===== config.mk =====
export PLATFORM = ihp-sg13g2
export DESIGN_NAME = cla_nibble_serial_adder
export DESIGN_NICKNAME = d
export VERILOG_FILES = /design/src/rtl/cla_nibble_serial_adder.sv
export SDC_FILE = /design/constraint.sdc
export NUM_CORES = 1
export LEC_CHECK = 0
export BUFFER_PORTS_ARGS = -buffer_cell sg13g2_buf_1
export CORE_UTILIZATION = 58
export DETAILED_ROUTE_END_ITERATION = 12
export PLACE_DENSITY = 0.86
export SETUP_SLACK_MARGIN = 0.02
export SYNTH_ARGS = -nofsm -noshare
export SYNTH_HDL_FRONTEND = slang
export SYNTH_HIERARCHICAL = 1
export SYNTH_SLANG_ARGS = --single-unit

===== constraint.sdc =====
create_clock -name clk -period 4.3 [get_ports clk]
set_input_delay 0.86 -clock clk [delete_from_list [all_inputs] [get_ports clk]]
set_output_delay 0.86 -clock clk [all_outputs]
set_load 0.03 [all_outputs]

===== src/rtl/cla_nibble_serial_adder.sv =====
// cla_nibble_serial_adder: digit-serial WIDTH-bit adder, one 4-bit CLA nibble per cycle
module cla4 (
  input  logic [3:0] a,
  input  logic [3:0] b,
  input  logic       ci,
  output logic [3:0] s,
  output logic       co
);
  logic [3:0] w_g, w_p;
  logic [4:0] w_c;
  assign w_g = a & b;
  assign w_p = a ^ b;
  assign w_c[0] = ci;
  assign w_c[1] = w_g[0] | (w_p[0] & ci);
  assign w_c[2] = w_g[1] | (w_p[1] & w_g[0]) | (&w_p[1:0] & ci);
  assign w_c[3] = w_g[2] | (w_p[2] & w_g[1]) | (&w_p[2:1] & w_g[0]) | (&w_p[2:0] & ci);
  assign w_c[4] = w_g[3] | (w_p[3] & w_g[2]) | (&w_p[3:2] & w_g[1]) | (&w_p[3:1] & w_g[0])
                | (&w_p[3:0] & ci);
  assign s  = w_p ^ w_c[3:0];
  assign co = w_c[4];
endmodule

module cla_nibble_serial_adder #(
  parameter int WIDTH = 16
) (
  input  logic             clk,
  input  logic             rst,
  input  logic             in_valid,
  output logic             in_ready,
  input  logic [WIDTH-1:0] a,
  input  logic [WIDTH-1:0] b,
  input  logic             c_in,
  output logic             out_valid,
  input  logic             out_ready,
  output logic [WIDTH-1:0] sum,
  output logic             c_out,
  output logic             ovf,
  output logic             busy
);
  localparam int NIB = WIDTH / 4;
  localparam int CW  = $clog2(NIB);
  localparam logic [CW-1:0] LAST = CW'(NIB - 1);
  typedef enum logic [1:0] {IDLE, RUN, DONE} state_t;
  state_t           r_state, w_next;
  logic [WIDTH-1:0] r_a, r_b, r_sum;
  logic             r_carry, r_c_out, r_ovf;
  logic [CW-1:0]    r_cnt;
  logic [3:0]       w_s;
  logic             w_co;
  cla4 u_cla (
    .a  (r_a[4*r_cnt +: 4]),
    .b  (r_b[4*r_cnt +: 4]),
    .ci (r_carry),
    .s  (w_s),
    .co (w_co)
  );
  always_ff @(posedge clk or posedge rst) begin
    if (rst) r_state <= IDLE;
    else     r_state <= w_next;
  end
  always_comb begin
    w_next = r_state;
    case (r_state)
      IDLE:    w_next = in_valid ? RUN : IDLE;
      RUN:     w_next = (r_cnt == LAST) ? DONE : RUN;
      DONE:    w_next = out_ready ? IDLE : DONE;
      default: w_next = IDLE;
    endcase
  end
  always_comb begin
    in_ready  = r_state == IDLE;
    out_valid = r_state == DONE;
    busy      = r_state != IDLE;
  end
  always_ff @(posedge clk or posedge rst) begin
    if (rst) begin
      r_a     <= '0;
      r_b     <= '0;
      r_sum   <= '0;
      r_carry <= 1'b0;
      r_cnt   <= '0;
      r_c_out <= 1'b0;
      r_ovf   <= 1'b0;
    end else if (r_state == IDLE && in_valid) begin
      r_a     <= a;
      r_b     <= b;
      r_carry <= c_in;
      r_cnt   <= '0;
    end else if (r_state == RUN) begin
      r_sum[4*r_cnt +: 4] <= w_s;
      r_carry             <= w_co;
      r_cnt               <= r_cnt + 1'b1;
      if (r_cnt == LAST) begin
        r_c_out <= w_co;
        // the final nibble's top bit is the sign of the finished sum
        r_ovf   <= (r_a[WIDTH-1] ~^ r_b[WIDTH-1]) & (w_s[3] ^ r_a[WIDTH-1]);
      end
    end
  end
  assign sum   = r_sum;
  assign c_out = r_c_out;
  assign ovf   = r_ovf;
endmodule


## Word-level counts from Yosys, hierarchy flattened

Index checks and enable logic that the tools add are counted.

| operators by class | value |
|---|---|
| eq/ne operators | 3 |
| reductions and logical operators | 12 |
| mux-type cells | 9 |
| bitwise gates (word level) | 27 |
| $add $sub $neg | 2 |
| shift-type cells | 4 |

Operator list:

| kind | count |
|---|---|
| $neg 4->34 | 1 |
| $shift 4x34->16 const A | 1 |
| $shiftx 4x34->16 | 1 |
| $shiftx 16x5->4 | 2 |
| $bwmux 16 | 1 |
| $and 1x1->1 | 11 |
| $or 1x1->1 | 10 |
| $reduce_and 3->1 | 3 |
| $mux 2 | 4 |
| $reduce_and 2->1 | 4 |
| $xor 4x4->4 | 2 |
| $pmux 2 s3 | 1 |
| $and 4x4->4 | 1 |
| $eq 2x2->1 const B | 2 |
| $reduce_and 4->1 | 1 |
| $reduce_bool 2->1 | 2 |
| $mux 1 | 3 |
| $add 2x1->2 const B | 1 |
| $eq 2x1->1 const B | 1 |
| $logic_not 2->1 | 1 |
| $logic_and 1x1->1 | 1 |
| $not 1->1 | 1 |
| $xnor 1x1->1 | 1 |
| $xor 1x1->1 | 1 |

| storage, ports and cells | value |
|---|---|
| output and inout port bits | 21 |
| bits in registers | 55 |
| word-level logic and storage cells | 65 |

## Longest topological paths before layout

| depth | value |
|---|---|
| depth in word-level cells | 9 |
| gate-level depth with buffers | 10 |
| gate-level depth less buffers | 9 |

## Modules after synthesis

Netlist, hierarchy kept.

Modules (own cells, without submodules):

| module | instances | sequential area each (um^2) | cells an instance | area an instance (um^2) |
|---|---|---|---|---|
| cla_nibble_serial_adder | 1 | 2694.4 | 154 | 4340.0 |
| cla4 | 1 | 0.0 | 22 | 239.5 |

## Worst setup path after synthesis

Ideal clock, no wire load.

| timing path | value |
|---|---|
| kind | flip-flop to flip-flop |
| start point | register r_cnt[0] |
| end point | register r_ovf, in the netlist ovf |
| slack | 2.599 ns |
| required time | 4.178 ns |
| setup time | 0.122 ns |
| cell stages (with the launch flop) | 11 |
| clock period less this slack | 1.701 ns |
| data arrival time | 1.579 ns |
| path buffers | 1 |
| cell sequence | dfrbpq_1 buf_2 mux4_1 o21ai_1 a21oi_2 o21ai_1 nand2_1 xnor2_1 nand3b_1 o21ai_1 mux2_1 |

| between the ends | value |
|---|---|
| cells in the longest elaborated chain, start to end | 9 |
| elaborated cells between the ends (all ways) | 17 |
| those cells by class | eq/ne: 1; shift: 2; bitwise: 11; reduce/logical: 3 |

RTL lines:

| item | RTL line | source |
|---|---|---|
| from (decl) | 47 | `logic [CW-1:0] r_cnt;` |
| from (signal assigned) | 92 | `r_cnt <= r_cnt + 1'b1;` |
| $shiftx 16x5->4, on equally long branches | 51, 52 |  |
| $xor 4x4->4 / $and 4x4->4 (equally long branches) | 12, 11 |  |
| $and 1x1->1 / $reduce_and 2->1 (equally long branches) | 16 | `assign w_c[3] = w_g[2] \| (w_p[2] & w_g[1]) \| (&w_p[2:1] & w_g[0]) \| (&w_p[2:0] & ci);` |
| $or 1x1->1 / $and 1x1->1 (equally long branches) | 16 |  |
| $or 1x1->1 (2 in a row) | 16 |  |
| $xor 4x4->4 (*) | 19 | `assign s = w_p ^ w_c[3:0];` |
| net w_s[3] | 48 | `logic [3:0] w_s;` |
| $xor 1x1->1 (*) | 96 | `r_ovf <= (r_a[WIDTH-1] ~^ r_b[WIDTH-1]) & (w_s[3] ^ r_a[WIDTH-1]);` |
| $and 1x1->1 (*) | 96 |  |
| to (signal assigned) | 96 |  |
| to (decl) | 46 | `logic r_carry, r_c_out, r_ovf;` |

The timed path passes the listed nets; every way through them passes the cells marked *.
A chain may end at the register's enable or synchronous reset.

## Final worst setup path

Ends and elaborated chain as after synthesis.

==> out/metrics.csv <==
stage,metric,value,unit
timing,fin_crit_sh,49.0,%
grt,overflow,0,
timing,final-setup-viol-count,0,
floorplanning,initial_core_util,59.6,%
cts,clk_latency,230,ps
critical_path,crit_end,ovf,
cts,cts_tree,done,
critical_path,path_class,reg -> reg,
critical_path,critPathCaptureType,flop,
worst_hold_path,hp-start,sum[2],
cts,cts_resized,0,
detailed_routing,wl_metal2,3.83,mm
layout,diodes,0,
floorplanning,coreArea,7680,sq um
synth,syn_nets,213,
layout,fin_nets,290,
detailed_routing,route.antenna.remaining_nets,0,
critical_path,rr_worst_depth,10,
timing,fmax,0.474,GHz
critical_path,r2r-end,ovf,
synth,yosysSeqAreaShare,58.8,%
cts,cts_setup_buffers,0,
synth,ys_ff_latch,55,
floorplanning,die_w,124,um
cts,clock-sinks,55,
floorplanning,num_tap_cells,0,
detailed_routing,drc,0,
critical_path,crit_fanout,8,
outcome,status,finished clean,
critical_path,worstSetupPathDepth,10,
floorplanning,ios,58,
layout,fillCellCount,357,
floorplanning,fp.dieH,124,um
place,dp_hpwl,5.70,mm
critical_path,cp-startpoint,r_cnt[0],
critical_path,cp_num_buf_inv,1,
synth,syn_inst,176,
detailed_routing,post_drt_wl_per_cell,27.4,um
timing,tightest_slew,303,ps
timing,drv_slew,0,
layout,seq_area,2690,sq um
detailed_routing,viasPerCell,6.06,
timing,slew_headroom,87.9,%
grt,grt_pass1_wl,11.1,mm
timing,rsz0062_at_grt,false,
timing,layout_min_cycle_time,2110,ps
worst_hold_path,hold_class,reg -> reg,
critical_path,critPathMostFrequentCell,o21ai_1,
detailed_routing,route.metal4.wl,93,um
detailed_routing,wl_metal3,2.98,mm
cts,cts_root_buf,buf_4,
place,gp_congestion,0.516,
grt,grtUsageTotal,6.57,%
layout,drive_gt1_share,7.14,%
critical_path,worstPathCellList,buf_1 -> mux4_1 -> o21ai_1 -> a21oi_2 -> o21ai_1 -> nand2_1 -> xnor2_1 -> nand2b_1 -> o21ai_1 -> mux2_1,
cts,htreeDepth,3,
synth,yosys_warnings,4,
critical_path,critical_path_arrival,2220,ps
run,maxCapViolations,0,
timing,hold_viol,0,
cts,cts_hold_buf,0,
critical_path,critPathTopFamily,compound AO/OA/AOI/OAI gates,
cts,cts_buffers,9,
timing,setup_tns,0,ps
place,io_buffers,57,
grt,antenna_found_initial,0,
critical_path,cp.required,4420,ps
critical_path,start_kind,flop,
synth,netlist_area,4580,sq um
grt,grt_pass1_vias,1656,
detailed_routing,drt_iter0_markers,108,
grt,grt_max_degree,9,
layout,syn2layout_area_growth,11.9,%
floorplanning,rows,23,
detailed_routing,routed_wl,6.90,mm
detailed_routing,drtPass1Iterations,4,
cts,clockBufferDepth,2,
detailed_routing,vias,1528,
critical_path,r2r-start,r_cnt[0],
synth,synthDistinctLibCells,25,
critical_path,cp_slowest_cell,mux4_1,
critical_path,slowest_delay,350,ps
cts,cts.clk_slew.worst_paths,50,ps
timing,fin_worst_skew,2.45,ps
critical_path,reg2reg_slack,2190,ps
synth,syn_area_per_cell,26.0,sq um
timing,drv_fanout,0,
layout,multi_input_area,1730,sq um
floorplanning,die_area,15300,sq um
## cell families (layout without fill, tap and decap cells)
kind of cell    after synthesis  count (layout)  share of synthesized area, %
simple gates                 28              28                          5.55
xor+xnor                      8               8                          2.54
mux                          58              58                          26.5
compound gates               15              15                          3.21
buf+inv                      12              88                          3.41
flops                        55              55                          58.8
## layout make-up
cell class | instances | share of cell area (%)
timing repair buffer | 73 | 10.3
clock inverter | 1 | 0.106
clock buffer | 9 | 2.55
sequential | 55 | 52.6
multi-input combinational | 109 | 33.7
inverter | 5 | 0.708
## registers in the layout (all words and copies together) (netlist names)
register	count
r_a	16
sum	16
r_carry	1
ovf	1
c_out	1
r_cnt	2
r_state	2
r_b	16
## cells in the mapped netlist
| cell type | n | share of area [%] |
|---|---|---|
| dfrbpq_1 | 55 | 59 |
| mux2_1 | 50 | 20 |
| mux4_1 | 8 | 6.7 |
| o21ai_1 | 8 | 1.6 |
| xnor2_1 | 8 | 2.5 |
| nand2_1 | 5 | 0.79 |
| nor2_1 | 5 | 0.79 |
| buf_8 | 4 | 2.1 |
| nand2_2 | 4 | 0.95 |
| nor2b_1 | 4 | 0.79 |
| a21oi_1 | 3 | 0.59 |
| a22oi_1 | 3 | 0.71 |
| nand2b_1 | 3 | 0.59 |
| and2_1 | 2 | 0.40 |
| buf_2 | 2 | 0.40 |
| inv_1 | 2 | 0.24 |
| inv_2 | 2 | 0.32 |
| a21oi_2 | 1 | 0.32 |
| and3_1 | 1 | 0.28 |
| buf_1 | 1 | 0.16 |
| inv_4 | 1 | 0.24 |
| nand3_1 | 1 | 0.20 |
| nand3b_1 | 1 | 0.28 |
| nor2b_2 | 1 | 0.28 |
| or2_1 | 1 | 0.20 |
## metal layers
metal / vias up / GRT usage (%) / share of wire, %
Metal1: 829 / - / -
Metal2: 685 / 17.7 / 55
Metal3: 14 / 9.65 / 43
Metal4: 0 / 0 / 1.3
Metal5: - / 0 / 0
## placed cells by master (no fill, tap or decap)
cell type  Yosys  final
buf_1          1     73
dfrbpq_1      55     55
mux2_1        50     50
buf_4          0      9
mux4_1         8      8
o21ai_1        8      8
xnor2_1        8      8
nor2_1         5      5
nand2_1        5      5
nor2b_1        4      4
nand2_2        4      4
nand2b_1       3      3
inv_1          2      3
a21oi_1        3      3
a22oi_1        3      3
and2_1         2      2
inv_2          2      2
nor2b_2        1      1
and3_1         1      1
inv_4          1      1
nand3_1        1      1
nand3b_1       1      1
a21oi_2        1      1
or2_1          1      1
## through the flow
stage | setup WS, ps | area [sq um] | cells | hold WS (ps) | util (%)
global placement | 2210 | 4990 | 242 | 308 | 65.0
CTS | 2210 | 5130 | 252 | 322 | 66.8
floorplan | 2270 | 4580 | 176 | 299 | -
finish | 2190 | 5130 | 252 | 318 | 66.8
detailed placement | 2120 | 4990 | 242 | 309 | 65.0
global route | 2020 | 5130 | 252 | 331 | 66.8
## worst min-delay path by stage
| stage | slack [ps] | cells past startpoint | endpoint |
|---|---|---|---|
| 2_1_floorplan | 300 | 1 | r_a[4] |
| 3_3_place_gp | 310 | 1 | sum[15] |
| 3_5_place_dp | 310 | 1 | sum[15] |
| 4_1_cts | 320 | 1 | sum[2] |
| 5_1_grt | 330 | 1 | sum[8] |
| 6_report | 320 | 1 | sum[2] |
Power is left out: the tool's default activity adds up to more than one toggle a clock period on the data nets, which glitch-free logic cannot reach.
